`src/rtl/uart_port_if.sv`:
```
// Peripheral bus bundle for the UART register window.
// The master drives requests; the slave drives ack, data and irq.
interface uart_port_if;
  logic [15:0] addr;
  logic [7:0]  wdata;
  logic        wreq;
  logic        rreq;
  logic [7:0]  rdata;
  logic        ack;
  logic        irq;

  modport master (
    output addr, wdata, wreq, rreq,
    input  rdata, ack, irq
  );

  modport slave (
    input  addr, wdata, wreq, rreq,
    output rdata, ack, irq
  );
endinterface

```
`src/rtl/uart_port.sv`:
```
// 8N1 serial terminal on the 8-bit peripheral bus.
// Four registers (DATA/STAT/CTRL/DIV), TX/RX FIFOs, level irq.
module uart_port #(
  parameter logic [15:0] BASE     = 16'hfff0,
  parameter int          DEPTH    = 8,
  parameter logic [7:0]  DIV_INIT = 8'd15
) (
  input  logic       clk,
  input  logic       rst,
  uart_port_if.slave bus,
  output logic       txd,
  input  logic       rxd
);

  localparam int AW = $clog2(DEPTH);

  typedef enum logic [1:0] {
    T_IDLE, T_START, T_DATA, T_STOP
  } tx_st_t;

  typedef enum logic [1:0] {
    R_IDLE, R_START, R_DATA, R_STOP
  } rx_st_t;

  logic [15:0] off;
  logic        in_win;
  logic        acc;
  logic        wr;
  logic        rd;
  logic        stat_rd;

  logic        ack_q;
  logic [7:0]  rdata_q;
  logic        irq_q;
  logic [1:0]  ctrl;
  logic [7:0]  div;
  logic [7:0]  rdv;

  logic [7:0]  tx_mem [DEPTH];
  logic [AW:0] tx_wp;
  logic [AW:0] tx_rp;
  logic        tx_empty;
  logic        tx_full;
  logic        tx_push;
  logic        tx_pop;
  logic        tx_idle;
  logic [7:0]  tx_head;

  logic [7:0]  rx_mem [DEPTH];
  logic [AW:0] rx_wp;
  logic [AW:0] rx_rp;
  logic        rx_empty;
  logic        rx_full;
  logic        rx_push;
  logic        rx_pop;

  tx_st_t      tx_st;
  logic [7:0]  tx_cnt;
  logic [7:0]  tx_div;
  logic [2:0]  tx_bit;
  logic [7:0]  tx_sh;

  rx_st_t      rx_st;
  logic [7:0]  rx_cnt;
  logic [7:0]  rx_div;
  logic [2:0]  rx_bit;
  logic [7:0]  rx_sh;
  logic        s1;
  logic        s2;
  logic        s3;
  logic        fall;
  logic [7:0]  half;
  logic        ovr;
  logic        ferr;

  assign off     = bus.addr - BASE;
  assign in_win  = (off[15:2] == 14'd0);
  assign acc     = !ack_q && in_win
                   && (bus.wreq || bus.rreq);
  assign wr      = acc && bus.wreq;
  assign rd      = acc && !bus.wreq;
  assign stat_rd = rd && (off[1:0] == 2'd1);

  assign bus.ack   = ack_q;
  assign bus.rdata = rdata_q;
  assign bus.irq   = irq_q;

  assign tx_empty = (tx_wp == tx_rp);
  assign tx_full  = (tx_wp[AW] != tx_rp[AW])
                    && (tx_wp[AW-1:0] == tx_rp[AW-1:0]);
  assign rx_empty = (rx_wp == rx_rp);
  assign rx_full  = (rx_wp[AW] != rx_rp[AW])
                    && (rx_wp[AW-1:0] == rx_rp[AW-1:0]);

  assign tx_head = tx_mem[tx_rp[AW-1:0]];
  assign tx_idle = tx_empty && (tx_st == T_IDLE);
  assign tx_pop  = !tx_empty
                   && ((tx_st == T_IDLE)
                   || (tx_st == T_STOP && tx_cnt == 8'd0));
  assign tx_push = wr && (off[1:0] == 2'd0)
                   && (!tx_full || tx_pop);

  assign rx_pop  = rd && (off[1:0] == 2'd0) && !rx_empty;
  assign rx_push = (rx_st == R_STOP) && (rx_cnt == 8'd0)
                   && s2 && (!rx_full || rx_pop);

  assign fall = s3 && !s2;
  assign half = {1'b0, div[7:1]} + {7'd0, div[0]};

  // Register read mux; an empty RX FIFO reads as zero.
  always_comb begin
    rdv = 8'h00;
    unique case (1'b1)
      off[1:0] == 2'd0:
        rdv = rx_empty ? 8'h00 : rx_mem[rx_rp[AW-1:0]];
      off[1:0] == 2'd1:
        rdv = {3'b000, tx_idle, ferr, ovr,
               tx_full, !rx_empty};
      off[1:0] == 2'd2:
        rdv = {6'd0, ctrl};
      off[1:0] == 2'd3:
        rdv = div;
    endcase
  end

  // Bus slave: single-cycle ack, control regs, irq.
  always_ff @(posedge clk or posedge rst) begin
    if (rst) begin
      ack_q   <= 1'b0;
      rdata_q <= 8'h00;
      irq_q   <= 1'b0;
      ctrl    <= 2'b00;
      div     <= DIV_INIT;
    end else begin
      ack_q <= acc;
      irq_q <= (ctrl[0] && !rx_empty)
               || (ctrl[1] && tx_idle);
      if (rd) rdata_q <= rdv;
      if (wr && off[1:0] == 2'd2) ctrl <= bus.wdata[1:0];
      if (wr && off[1:0] == 2'd3) div  <= bus.wdata;
    end
  end

  // FIFO storage, no reset needed on the data.
  always_ff @(posedge clk) begin
    if (tx_push) tx_mem[tx_wp[AW-1:0]] <= bus.wdata;
    if (rx_push) rx_mem[rx_wp[AW-1:0]] <= rx_sh;
  end

  // FIFO pointers; extra MSB separates full from empty.
  always_ff @(posedge clk or posedge rst) begin
    if (rst) begin
      tx_wp <= '0;
      tx_rp <= '0;
      rx_wp <= '0;
      rx_rp <= '0;
    end else begin
      if (tx_push) tx_wp <= tx_wp + 1'b1;
      if (tx_pop)  tx_rp <= tx_rp + 1'b1;
      if (rx_push) rx_wp <= rx_wp + 1'b1;
      if (rx_pop)  rx_rp <= rx_rp + 1'b1;
    end
  end

  // Transmitter; next frame starts straight from STOP.
  always_ff @(posedge clk or posedge rst) begin
    if (rst) begin
      tx_st  <= T_IDLE;
      txd    <= 1'b1;
      tx_cnt <= 8'd0;
      tx_div <= 8'd0;
      tx_bit <= 3'd0;
      tx_sh  <= 8'd0;
    end else begin
      unique case (tx_st)
        T_IDLE: begin
          if (!tx_empty) begin
            tx_sh  <= tx_head;
            txd    <= 1'b0;
            tx_cnt <= div;
            tx_div <= div;
            tx_st  <= T_START;
          end
        end
        T_START: begin
          if (tx_cnt == 8'd0) begin
            txd    <= tx_sh[0];
            tx_sh  <= {1'b0, tx_sh[7:1]};
            tx_bit <= 3'd0;
            tx_cnt <= tx_div;
            tx_st  <= T_DATA;
          end else begin
            tx_cnt <= tx_cnt - 8'd1;
          end
        end
        T_DATA: begin
          if (tx_cnt == 8'd0) begin
            tx_cnt <= tx_div;
            if (tx_bit == 3'd7) begin
              txd   <= 1'b1;
              tx_st <= T_STOP;
            end else begin
              txd    <= tx_sh[0];
              tx_sh  <= {1'b0, tx_sh[7:1]};
              tx_bit <= tx_bit + 3'd1;
            end
          end else begin
            tx_cnt <= tx_cnt - 8'd1;
          end
        end
        T_STOP: begin
          if (tx_cnt == 8'd0) begin
            if (!tx_empty) begin
              tx_sh  <= tx_head;
              txd    <= 1'b0;
              tx_cnt <= div;
              tx_div <= div;
              tx_st  <= T_START;
            end else begin
              tx_st <= T_IDLE;
            end
          end else begin
            tx_cnt <= tx_cnt - 8'd1;
          end
        end
        default: tx_st <= T_IDLE;
      endcase
    end
  end

  // Two-flop synchronizer plus a delayed copy for edges.
  always_ff @(posedge clk or posedge rst) begin
    if (rst) begin
      s1 <= 1'b1;
      s2 <= 1'b1;
      s3 <= 1'b1;
    end else begin
      s1 <= rxd;
      s2 <= s1;
      s3 <= s2;
    end
  end

  // Receiver; STAT read clears flags, a new error wins.
  always_ff @(posedge clk or posedge rst) begin
    if (rst) begin
      rx_st  <= R_IDLE;
      rx_cnt <= 8'd0;
      rx_div <= 8'd0;
      rx_bit <= 3'd0;
      rx_sh  <= 8'd0;
      ovr    <= 1'b0;
      ferr   <= 1'b0;
    end else begin
      if (stat_rd) begin
        ovr  <= 1'b0;
        ferr <= 1'b0;
      end
      unique case (rx_st)
        R_IDLE: begin
          if (fall) begin
            rx_cnt <= (half == 8'd0) ? 8'd0 : half - 8'd1;
            rx_div <= div;
            rx_st  <= R_START;
          end
        end
        R_START: begin
          if (rx_cnt == 8'd0) begin
            if (s2) begin
              rx_st <= R_IDLE;
            end else begin
              rx_bit <= 3'd0;
              rx_cnt <= rx_div;
              rx_st  <= R_DATA;
            end
          end else begin
            rx_cnt <= rx_cnt - 8'd1;
          end
        end
        R_DATA: begin
          if (rx_cnt == 8'd0) begin
            rx_sh  <= {s2, rx_sh[7:1]};
            rx_cnt <= rx_div;
            rx_bit <= rx_bit + 3'd1;
            if (rx_bit == 3'd7) rx_st <= R_STOP;
          end else begin
            rx_cnt <= rx_cnt - 8'd1;
          end
        end
        R_STOP: begin
          if (rx_cnt == 8'd0) begin
            rx_st <= R_IDLE;
            if (!s2)                    ferr <= 1'b1;
            else if (rx_full && !rx_pop) ovr <= 1'b1;
          end else begin
            rx_cnt <= rx_cnt - 8'd1;
          end
        end
        default: rx_st <= R_IDLE;
      endcase
    end
  end

endmodule

```
`src/flat_wrapper.sv`:
```
// flat-port wrapper written by rule: the top's interface ports become plain ports
module uart_port_flat 
#(
  parameter logic [15:0] BASE     = 16'hfff0,
  parameter int          DEPTH    = 8,
  parameter logic [7:0]  DIV_INIT = 8'd15
)
  (clk, rst, txd, rxd, bus_addr, bus_wdata, bus_wreq, bus_rreq, bus_rdata, bus_ack, bus_irq);
  uart_port_if bus_i ();
  input  logic clk;
  input  logic rst;
  output logic txd;
  input  logic rxd;
  input wire logic [$bits(bus_i.addr)-1:0] bus_addr;
  input wire logic [$bits(bus_i.wdata)-1:0] bus_wdata;
  input wire logic [$bits(bus_i.wreq)-1:0] bus_wreq;
  input wire logic [$bits(bus_i.rreq)-1:0] bus_rreq;
  output wire logic [$bits(bus_i.rdata)-1:0] bus_rdata;
  output wire logic [$bits(bus_i.ack)-1:0] bus_ack;
  output wire logic [$bits(bus_i.irq)-1:0] bus_irq;
  assign bus_i.addr = bus_addr;
  assign bus_i.wdata = bus_wdata;
  assign bus_i.wreq = bus_wreq;
  assign bus_i.rreq = bus_rreq;
  assign bus_rdata = bus_i.rdata;
  assign bus_ack = bus_i.ack;
  assign bus_irq = bus_i.irq;
  uart_port #(.BASE(BASE), .DEPTH(DEPTH), .DIV_INIT(DIV_INIT)) u_core (.clk(clk), .rst(rst), .bus(bus_i), .txd(txd), .rxd(rxd));
endmodule
```
`config.mk`:
```
export PLATFORM = asap7
export DESIGN_NAME = uart_port_flat
export DESIGN_NICKNAME = d
export VERILOG_FILES = /design/src/rtl/uart_port_if.sv /design/src/rtl/uart_port.sv /design/src/flat_wrapper.sv
export SDC_FILE = /design/constraint.sdc
export NUM_CORES = 1
export LEC_CHECK = 0
export BUFFER_PORTS_ARGS = -buffer_cell BUFx2_ASAP7_75t_R
export CAP_MARGIN = 20
export CORE_UTILIZATION = 60
export CORNER = BC
export DETAILED_ROUTE_END_ITERATION = 6
export PLACE_DENSITY_LB_ADDON = 0.2
export SETUP_SLACK_MARGIN = 15.0
export SYNTH_ARGS = -nofsm -noshare
export SYNTH_HDL_FRONTEND = slang
export SYNTH_SLANG_ARGS = --single-unit
export TNS_END_PERCENT = 10
```
`constraint.sdc`:
```
# times in ps, capacitances in fF
create_clock -name clk -period 650 [get_ports clk]
set_input_delay 32.5 -clock clk [delete_from_list [all_inputs] [get_ports clk]]
set_output_delay 32.5 -clock clk [all_outputs]
set_load 0.5 [all_outputs]
```
Word level (Yosys, flattened, before mapping)
Memories as Yosys holds them, arrays and structs flattened.
Cells that the tools add are included.
Storage, ports and cells
  bits in registers: 100
  memory bits (writable): 128
  input port bits: 29
  output and inout port bits: 11
  word-level logic and storage cells: 189
  memories: 2
Memory list
  u_core.rx_mem: words 8, width 8, read ports 1, clocked after Yosys merged registers in 0, wr ports 1, RTL line uart_port.sv:49  | logic [7:0] rx_mem [DEPTH];
  u_core.tx_mem: words 8, width 8, read ports 1, clocked after Yosys merged registers in 0, wr ports 1, RTL line uart_port.sv:39  | logic [7:0] tx_mem [DEPTH];
Cells by class
  add/sub/neg operators: 11
  equality and inequality tests: 31
  mux-type cells: 63
  reductions and logical operators: 57
Operators with widths (number)
  $mux W8: 17
  $pmux W8 S4: 3
  $logic_not A8 Y1: 3
  $pmux W8 S3: 1
  $sub A8 B1 Y8 const B: 3
  $logic_and A1 B1 Y1: 23
  $mux W2: 11
  $mux W1: 19
  $mux W3: 6
  $add A4 B1 Y4 const B: 4
  $pmux W2 S4: 2
  $pmux W8 S2: 1
  $sub A16 B16 Y16 const B: 1
  $logic_not A14 Y1: 1
  $ne A2 B1 Y1 const B: 7
  $eq A2 B2 Y1 const B: 6
  $ne A2 B2 Y1 const B: 6
  $pmux W3 S2: 2
  $reduce_and A4 Y1: 3
  $reduce_and A5 Y1: 2
  $add A7 B1 Y8: 1
  $eq A4 B4 Y1: 2
  $logic_not A1 Y1: 8
  $add A3 B1 Y3 const B: 2
  12 further kinds: 28

Longest topological paths before layout
Gate-level depths: netlist of the first run.
  depth in word-level cells: 13
  depth in mapped cells: 9

Worst setup path before layout of the first run
No wires, ideal clock.
  kind: reg-to-reg
  start: reg u_core.tx_st[0]
  end: reg u_core.tx_wp[3]
  data arrival time: 208.6 ps
  required time: 635.3 ps
  path slack: 426.7 ps
  stages on the path, launching flop included: 8
  buffers on the path: 2
  cell sequence: DFFASRHQNx1 > BUFx6f > OR2x2 > OR4x2 > AND2x4 > OR4x1 > BUFx3 > XOR2x2
Between the ends
  longest elaborated chain between the ends: 6
Ends and longest elaborated chain
  start: declaration: RTL line uart_port.sv:57  | tx_st_t tx_st;
  start signal: assignment: RTL line uart_port.sv:168  | tx_st <= T_IDLE;
  start signal: assignment: RTL line uart_port.sv:182  | tx_st <= T_START;
  start signal: assignment: RTL line uart_port.sv:191  | tx_st <= T_DATA;
  $eq A2 B2 Y1: RTL line uart_port.sv:99  | || (tx_st == T_STOP && tx_cnt == 8'd0));
  $logic_and A1 B1 Y1: RTL line uart_port.sv:99
  $logic_or A1 B1 Y1 *: RTL line uart_port.sv:99
  $logic_and A1 B1 Y1 *: RTL line uart_port.sv:98  | && ((tx_st == T_IDLE)
  $logic_or A1 B1 Y1 *: RTL line uart_port.sv:101  | && (!tx_full || tx_pop);
  $logic_and A1 B1 Y1 *: RTL line uart_port.sv:101
  end signal: assignment: RTL line uart_port.sv:158  | if (tx_push) tx_wp <= tx_wp + 1'b1;
  end: declaration: RTL line uart_port.sv:40  | logic [AW:0] tx_wp;
Mark *: on every way between the ends. The rest lies on a longest branch, timed or not.
A chain may end at the register's enable or synchronous reset.

Worst setup path in the final report of the first run
  start: reg u_core.rx_rp[1]
  end: mem u_core.rx_mem[2][6]
Between the ends
  longest elaborated chain between the ends: 7
Ends and longest elaborated chain
  start: declaration: RTL line uart_port.sv:51  | logic [AW:0] rx_rp;
  start signal: assignment: RTL line uart_port.sv:161  | if (rx_pop) rx_rp <= rx_rp + 1'b1;
  $eq A4 B4 Y1 / $eq A3 B3 Y1 (equally long branches): RTL line uart_port.sv:91, uart_port.sv:93
  $logic_not A1 Y1 / $logic_and A1 B1 Y1 (equally long branches): RTL line uart_port.sv:103, uart_port.sv:93
  $logic_and A1 B1 Y1 / $logic_not A1 Y1 (equally long branches): RTL line uart_port.sv:103, uart_port.sv:105
  $logic_or A1 B1 Y1 *: RTL line uart_port.sv:105  | && s2 && (!rx_full || rx_pop);
  $logic_and A1 B1 Y1 *: RTL line uart_port.sv:105
  $mux W1 *: RTL line uart_port.sv:147  | if (rx_push) rx_mem[rx_wp[AW-1:0]] <= rx_sh;
  $mux W1 (not written as such) *: RTL line uart_port.sv:147
  end: declaration: RTL line uart_port.sv:49
Marked as above.

==> qor.csv, run 1 <==
stage,metric,value,unit
status,status,completed,
floorplanning,Placement Rows,64,
floorplanning,placeable core region,299.5,um2
routing,wire per inst,2.318,um
clock_network,postcts setup bufs,0,
routing,vias after detailed routing,13000,
placed_design,detailed placement HPWL,2525,um
critical_path,worst endpoint data arrival time,417,ps
critical_path,critical-path maximum fanout,34,
power_and_ir_drop,Comb power frac,11.6,%
synthesis,Syn Inst Count,1369,
placed_design,Final GP Congestion,0.5898,
synthesis,sequential fraction of the synthesis area,41.48,%
critical_path,Required @ worst endpoint,719,ps
synthesis,Adder-Cell Fraction of Synth Area,0,%
final_layout,most frequent cells in the layout,"195 x INVx1, 161 x OA21x2, 128 x DFFHQNx1",
clock_network,H-tree levels,1,
placed_design,port buffer count,39,
critical_path,worst setup path category,reg -> reg,
synthesis,largest family of logic cells by synthesized area,compound AO/OA/AOI/OAI gates,
clock_network,clk slew on worst S/H paths,12,ps
routing,M4 wire len,452,um
timing,final hold violations,0,
flow_run,max cap viols,0,
floorplanning,initial core utilization,60.56,%
synthesis,Yosys cell types,45,
hold_path,hold_sp,bus_wdata[0],
clock_network,CTS Buf Count,27,
floorplanning,die span in y,19.39,um
clock_network,clock buffer depth,3,
critical_path,crit path capture type,register,
power_and_ir_drop,Reg power frac,47.3,%
global_routing,GRT Residual Overflow,0,
final_layout,"non-filler cells, final",1614,
critical_path,"slowest stage delay, CP",82,ps
critical_path,Top delay family on crit path,compound AO/OA/AOI/OAI gates,
final_layout,fraction of layout cells with a size suffix above 1,29.48,%
routing,DRT M2 WL,1490,um
floorplanning,Die Wd,19.39,um
global_routing,number of global-route vias before repair,11010,
power_and_ir_drop,VDD IR-drop max,1.983,mV
final_layout,area of the multi-input gates,87.99,um2
placed_design,pre-CTS setup slack,313.3,ps
timing,fmax,2875,MHz
power_and_ir_drop,Internal,812.5,uW
routing,M3 routed WL,1732,um
routing,Via density,8.056,
power_and_ir_drop,sw frac,25.62,%
routing,First-pass DRT Iterations,6,
placed_design,Cell Count Post-Placement,1539,
global_routing,GR Util All Layers,11.72,%
routing,Routed WL,3741,um
final_layout,"most common cell after layout, fill and taps aside",INVx1,
synthesis,Seq cells post-synth,228,
hold_path,Hold Path Class,in -> reg,
critical_path,CP max-delay cell,OAI21x1,
timing,Final Worst Setup Slack,302.1,ps
power_and_ir_drop,Clock power frac,41.1,%
final_layout,final net count,1495,
floorplanning,Ports,40,
critical_path,CP startpoint kind,register,
timing,# setup viols final,0,
timing,Worst slew margin,36.04,%
critical_path,R2R Path Start,u_core.rx_rp[1],
synthesis,Simple-Gate Fraction of Synth Area,21.33,%
power_and_ir_drop,Leak Pwr,0.1267,uW
timing,final slew viol count,0,
final_layout,P&R area growth vs syn,6.213,%
clock_network,clock latency on the worst-skew pair,73,ps
critical_path,crit path from,u_core.rx_rp[1],
routing,initial DRC count,360,
power_and_ir_drop,P per Cell Area,5671,nW/um2
floorplanning,die area,375.9,um2
clock_network,CTS sink count,228,
clock_network,CTS tree,done,
final_layout,number of fill cells,1555,
timing,setup_tns,0,ps
synthesis,Syn. warnings,1,
synthesis,complex-gate fraction of the synthesized area,24.60,%
routing,Final ANT Viol Nets,0,
final_layout,ant diodes,0,
synthesis,syn avg cell area,0.1325,um2
synthesis,"Cell Area, Synth",181.4,um2
synthesis,post-synthesis xor/xnor area fraction,2.572,%
power_and_ir_drop,switching pwr,279.9,uW
routing,DRC,0,
global_routing,largest net degree at the start of global routing,69,
critical_path,cell chain of the critical path,XOR2x2 -> OR4x1 -> OAI21x1 -> BUFx3 -> NOR3x2 -> OA21x2,
global_routing,global-route wire length before repair,5816,um
timing,Tcrit/Tclk final,53.52,%
critical_path,worst path bufs/invs,1,
timing,minimum clock period after layout,347.9,ps
timing,RSZ-0062 raised after global routing,no,
timing,Worst Tran Pin Value,204.7,ps
final_layout,FF+latch area,75.23,um2
timing,Clock Skew,5.268,ps
clock_network,clock root cell,BUFx4,
## cells in the mapped netlist
cell	n	area, um2
OR4x1	78	7.961
AND2x4	1	0.1458
BUFx2	69	5.030
XOR2x2	11	1.764
OA211x2	70	8.165
BUFx12f	2	0.5249
AO222x2	1	0.1750
AO221x1	4	0.5832
DFFHQNx1	128	37.32
OAI22x1	6	0.8748
AO22x1	1	0.1312
NOR2x1	24	2.100
BUFx4f	9	1.050
NAND3x1	4	0.6415
XNOR2x2	17	2.726
BUFx3	17	1.487
OR2x2	6	0.5249
OR2x6	1	0.1750
TIEHIx1	1	0.04374
BUFx6f	10	1.458
AO31x2	2	0.4666
AND2x2	18	1.575
OR3x1	53	4.636
AO21x1	102	8.923
NOR3x1	4	0.6415
OA221x2	1	0.2333
OR5x1	8	0.9331
OR4x2	1	0.1166
OAI21x1	11	1.283
AND4x1	34	3.470
OA222x2	4	0.6998
AND3x1	37	3.237
AND5x2	1	0.2916
OA31x2	9	1.968
NAND2x1	118	10.32
INVx1	196	8.573
AND5x1	4	0.4666
AOI22x1	2	0.2916
XNOR2x1	1	0.1750
DFFASRHQNx1	100	37.91
AO32x1	11	1.283
OA21x2	161	16.43
AOI21x1	23	2.683
NOR3x2	5	1.458
OA22x2	3	0.4374
## final timing paths
kind	endpoint	slack (ps)	cells past startpoint
min	u_core.tx_mem[0][0]	2	3
min in group asynchronous	u_core.rx_cnt[1]	6	3
max	u_core.rx_mem[2][6]	302	6
max in group asynchronous	u_core.s2	504	4
min reg2reg	u_core.s2	32	1
max reg2reg	u_core.rx_mem[2][6]	302	6
## power by group through the flow
stage | registers [uW] | clock network, uW | logic [uW]
final | 516 | 449 | 127
after CTS | 516 | 451 | 126
after detailed placement | 530 | 0 | 122
after floorplan | 525 | 0 | 116
after global placement | 530 | 0 | 121
after global routing | 517 | 467 | 133
## worst register-to-register path, delay by kind of cell (launching register included)
family	cells	stage delay [ps]
buffers and inverters	1	59
and+or+nand+nor	2	63
xor gates and xnor gates	1	37
DFF	1	80
AOI/OAI and AO/OA	2	106
## metrics by stage
step	cell area, um2	total power, uW	util (%)	hold slack, ps
global route	192.7	1117	64.32	0.1370
floorplan	185.7	640.9	-	22.53
detailed placement	183.8	651.8	61.38	31.50
global placement	183.6	650.3	61.31	31.80
finish	192.7	1093	64.32	2.408
CTS	192.7	1093	64.32	0.1883
## state kept, by name, summed over array words and instances (netlist names), 2 cells and up
register / count
u_core.tx_wp: 4
u_core.tx_cnt: 8
u_core.rx_cnt: 8
u_core.tx_st: 2
u_core.rx_bit: 3
u_core.div: 8
u_core.bus.rdata: 8
u_core.tx_div: 8
u_core.rx_mem: 64
u_core.rx_div: 8
u_core.tx_rp: 4
u_core.ctrl: 2
u_core.rx_sh: 8
u_core.tx_bit: 3
u_core.rx_wp: 4
u_core.tx_mem: 64
u_core.rx_rp: 4
u_core.tx_sh: 8
u_core.rx_st: 2
## routing by layer
metal	up-vias	GRT usage, %	share of wire, %
M1	4828	-	-
M2	7191	31.38	40
M3	900	22.14	46
M4	82	2.234	12
M5	2	1.702	1.7
M6	0	0	0
M7	-	0	0
## kinds of logic (layout without fill, tap and decap cells)
| logic type | after synthesis | count (layout) |
|---|---|---|
| AO/OA/AOI/OAI | 411 | 411 |
| AND/OR/NAND/NOR | 397 | 397 |
| buffers and inverters | 303 | 321 |
| flip-flops | 228 | 228 |
| XOR/XNOR | 29 | 29 |
| other | 1 | 100 |
## final cells by class
type	count	area share [%]
Tie cell	100	2.270
Clock buffer	46	3.489
Clock inverter	3	0.1059
Sequential cell	228	39.05
Timing Repair Buffer	76	3.020
Tap cell	128	1.937
Inverter	196	4.457
Multi-Input combinational cell	837	45.67
## timing repair
| action | 4_1_cts | 5_1_grt |
|---|---|---|
| hold endpoints to repair | 84 | 0 |
| hold buffers | 26 | 0 |
| gates resized for setup | 0 | 0 |
| setup endpoints to repair | 0 | 0 |
No activity file was read; power rests on OpenSTA's default activity.
==> run 2, diff against run 1 <==
CORE_UTILIZATION = 57   (was 60)
clock period = 299 ps   (was 650 ps; I/O delays follow)
==> run 2 against run 1 <==
Utilization decreased by 1.4 points. Clock power increased by 110%. Critical path depth unchanged. Wire length increased by 0.80%. Critical path type unchanged.
==> qor.csv, run 2 (synthesized netlist as in run 1, its figures left out) <==
stage,metric,value,unit,change
timing,RSZ-0062 raised after global routing,no,,unchanged
final_layout,final net count,1539,,was 1495
critical_path,critical-path maximum fanout,53,,was 34
critical_path,worst setup path category,reg -> reg,,unchanged
global_routing,number of global-route vias before repair,11200,,was 11010
timing,final slew viol count,0,,unchanged
timing,Clock Skew,5.159,ps,was 5.268 ps
placed_design,detailed placement HPWL,2593,um,was 2525 um
routing,DRC,0,,unchanged
clock_network,post_cts resized,0,,unchanged
clock_network,clock root cell,BUFx4,,unchanged
critical_path,crit path from,u_core.tx_rp[0],,was u_core.rx_rp[1]
power_and_ir_drop,Leak Pwr,0.1304,uW,was 0.1267 uW
clock_network,clock buffer depth,3,,unchanged
timing,setup_tns,0,ps,unchanged
floorplanning,Die Wd,19.84,um,was 19.39 um
global_routing,global-route wire length before repair,5849,um,was 5816 um
final_layout,fraction of layout cells with a size suffix above 1,31.50,%,was 29.48%
placed_design,port buffer count,39,,unchanged
placed_design,Final GP Congestion,0.5868,,was 0.5898
critical_path,Reg2Reg Capture Point,u_core.tx_sh[0],,was u_core.rx_mem[2][6]
timing,final hold violations,0,,unchanged
power_and_ir_drop,P per Cell Area,12010,nW/um2,was 5671 nW/um2
clock_network,clock latency on the worst-skew pair,74,ps,was 73 ps
critical_path,worst endpoint data arrival time,326,ps,was 417 ps
hold_path,hold_sp,bus_wdata[3],,was bus_wdata[0]
routing,Via density,7.856,,was 8.056
timing,Final Worst Setup Slack,41.75,ps,was 302.1 ps
routing,vias after detailed routing,13040,,was 13000
floorplanning,initial core utilization,58.18,%,was 60.56%
global_routing,GR Util All Layers,11.47,%,was 11.72%
routing,initial DRC count,504,,was 360
floorplanning,die area,393.5,um2,was 375.9 um2
global_routing,GRT Residual Overflow,0,,unchanged
clock_network,CTS Buf Count,27,,unchanged
placed_design,pre-CTS setup slack,52.52,ps,was 313.3 ps
floorplanning,die span in y,19.84,um,was 19.39 um
clock_network,clk slew on worst S/H paths,12,ps,about the same
timing,Worst Tran Pin Value,151.4,ps,was 204.7 ps
routing,wire per inst,2.272,um,was 2.318 um
global_routing,largest net degree at the start of global routing,69,,unchanged
clock_network,H-tree levels,1,,unchanged
critical_path,crit path capture,u_core.tx_sh[0],,was u_core.rx_mem[2][6]
critical_path,Required @ worst endpoint,368,ps,was 719 ps
routing,Final ANT Viol Nets,0,,unchanged
floorplanning,placeable core region,311.8,um2,was 299.5 um2
critical_path,CP startpoint kind,register,,unchanged
power_and_ir_drop,VDD IR-drop max,3.951,mV,was 1.983 mV
routing,First-pass DRT Iterations,4,,was 6
timing,Worst slew margin,52.68,%,was 36.04%
final_layout,fin util,62.90,%,was 64.32%
timing,# setup viols final,0,,unchanged
hold_path,Hold Path Class,in -> reg,,unchanged
status,status,completed,,unchanged
routing,Routed WL,3771,um,was 3741 um
critical_path,R2R Path Start,u_core.tx_rp[0],,was u_core.rx_rp[1]
floorplanning,Placement Rows,65,,was 64
timing,fmax,3887,MHz,was 2875 MHz
final_layout,"most common cell after layout, fill and taps aside",INVx1,,unchanged
timing,minimum clock period after layout,257.2,ps,was 347.9 ps
critical_path,crit path capture type,register,,unchanged
power_and_ir_drop,Tot Pwr,2356,uW,was 1093 uW
flow_run,max cap viols,0,,unchanged
critical_path,R2R cell count,6,,unchanged
critical_path,r2r setup slk,42,ps,was 302 ps
final_layout,ant diodes,0,,unchanged
final_layout,most frequent cells in the layout,"195 x INVx1, 161 x OA21x2, 128 x DFFHQNx1",,unchanged
final_layout,P&R area growth vs syn,8.126,%,was 6.213%
clock_network,CTS sink count,228,,unchanged
floorplanning,Ports,40,,unchanged
clock_network,CTS tree,done,,unchanged
timing,Tcrit/Tclk final,86.04,%,was 53.52%
-- run 2: where the power goes --
group	internal, uW	leakage, uW	switching [uW]
clock	523	0.00547	428
combinational	137	0.0924	154
sequential	1080	0.0324	36.6
total	1740	0.130	618
-- run 2: what timing repair did --
| action | 4_1_cts | 5_1_grt |
|---|---|---|
| hold buffers | 53 | 1 |
| setup buffers | 0 | 0 |
| endpoints found under the hold margin | 113 | 2 |
-- run 2: per-layer routing --
layer	GRT usage [%]	wire length (um)	share of wire (%)	up-vias
M1	-	-	-	4916
M7	0	0	0	-
M2	30.24	1465	39	7211
M5	1.867	77	2.0	0
M6	0	0	0	0
M4	2.210	462	12	76
M3	21.87	1766	47	838
-- run 2: per-stage QoR --
stage	hold WS (ps)	instances	cell area (um2)
6_report	5.170	1660	196.1
5_1_grt	1.768	1660	196.1
4_1_cts	0.8517	1659	196.1
3_5_place_dp	16.21	1557	185.5
3_3_place_gp	16.17	1557	185.5
2_1_floorplan	4.978	1468	185.7
-- run 2: final cells by class --
| cell class | count | area, um2 |
|---|---|---|
| Fill cell | 1678 | 115.7 |
| Multi-Input combinational cell | 837 | 87.99 |
| Timing Repair Buffer | 120 | 9.492 |
| Sequential cell | 228 | 75.23 |
| Clock buffer | 44 | 6.313 |
| Tap cell | 130 | 3.791 |
| Clock inverter | 5 | 0.3499 |
| Tie cell | 100 | 4.374 |
| Inverter | 196 | 8.588 |
-- run 2: worst min path at each step --
stage                                to  slack (ps)  depth (start not counted)
floorplan                     u_core.s1           5                          0
global placement              u_core.s1          16                          1
detailed placement            u_core.s1          16                          1
CTS                 u_core.tx_mem[7][7]         0.9                          5
global route        u_core.tx_mem[7][4]           2                          5
finish              u_core.tx_mem[0][3]           5                          5
-- run 2: critical path, cell delays in order, from the launching register on --
cell,delay (ps)
DFFASRHQNx1,44
BUFx3,40
INVx1,37
OA211x2,42
OR3x1,22
AND3x1,17
OA31x2,18
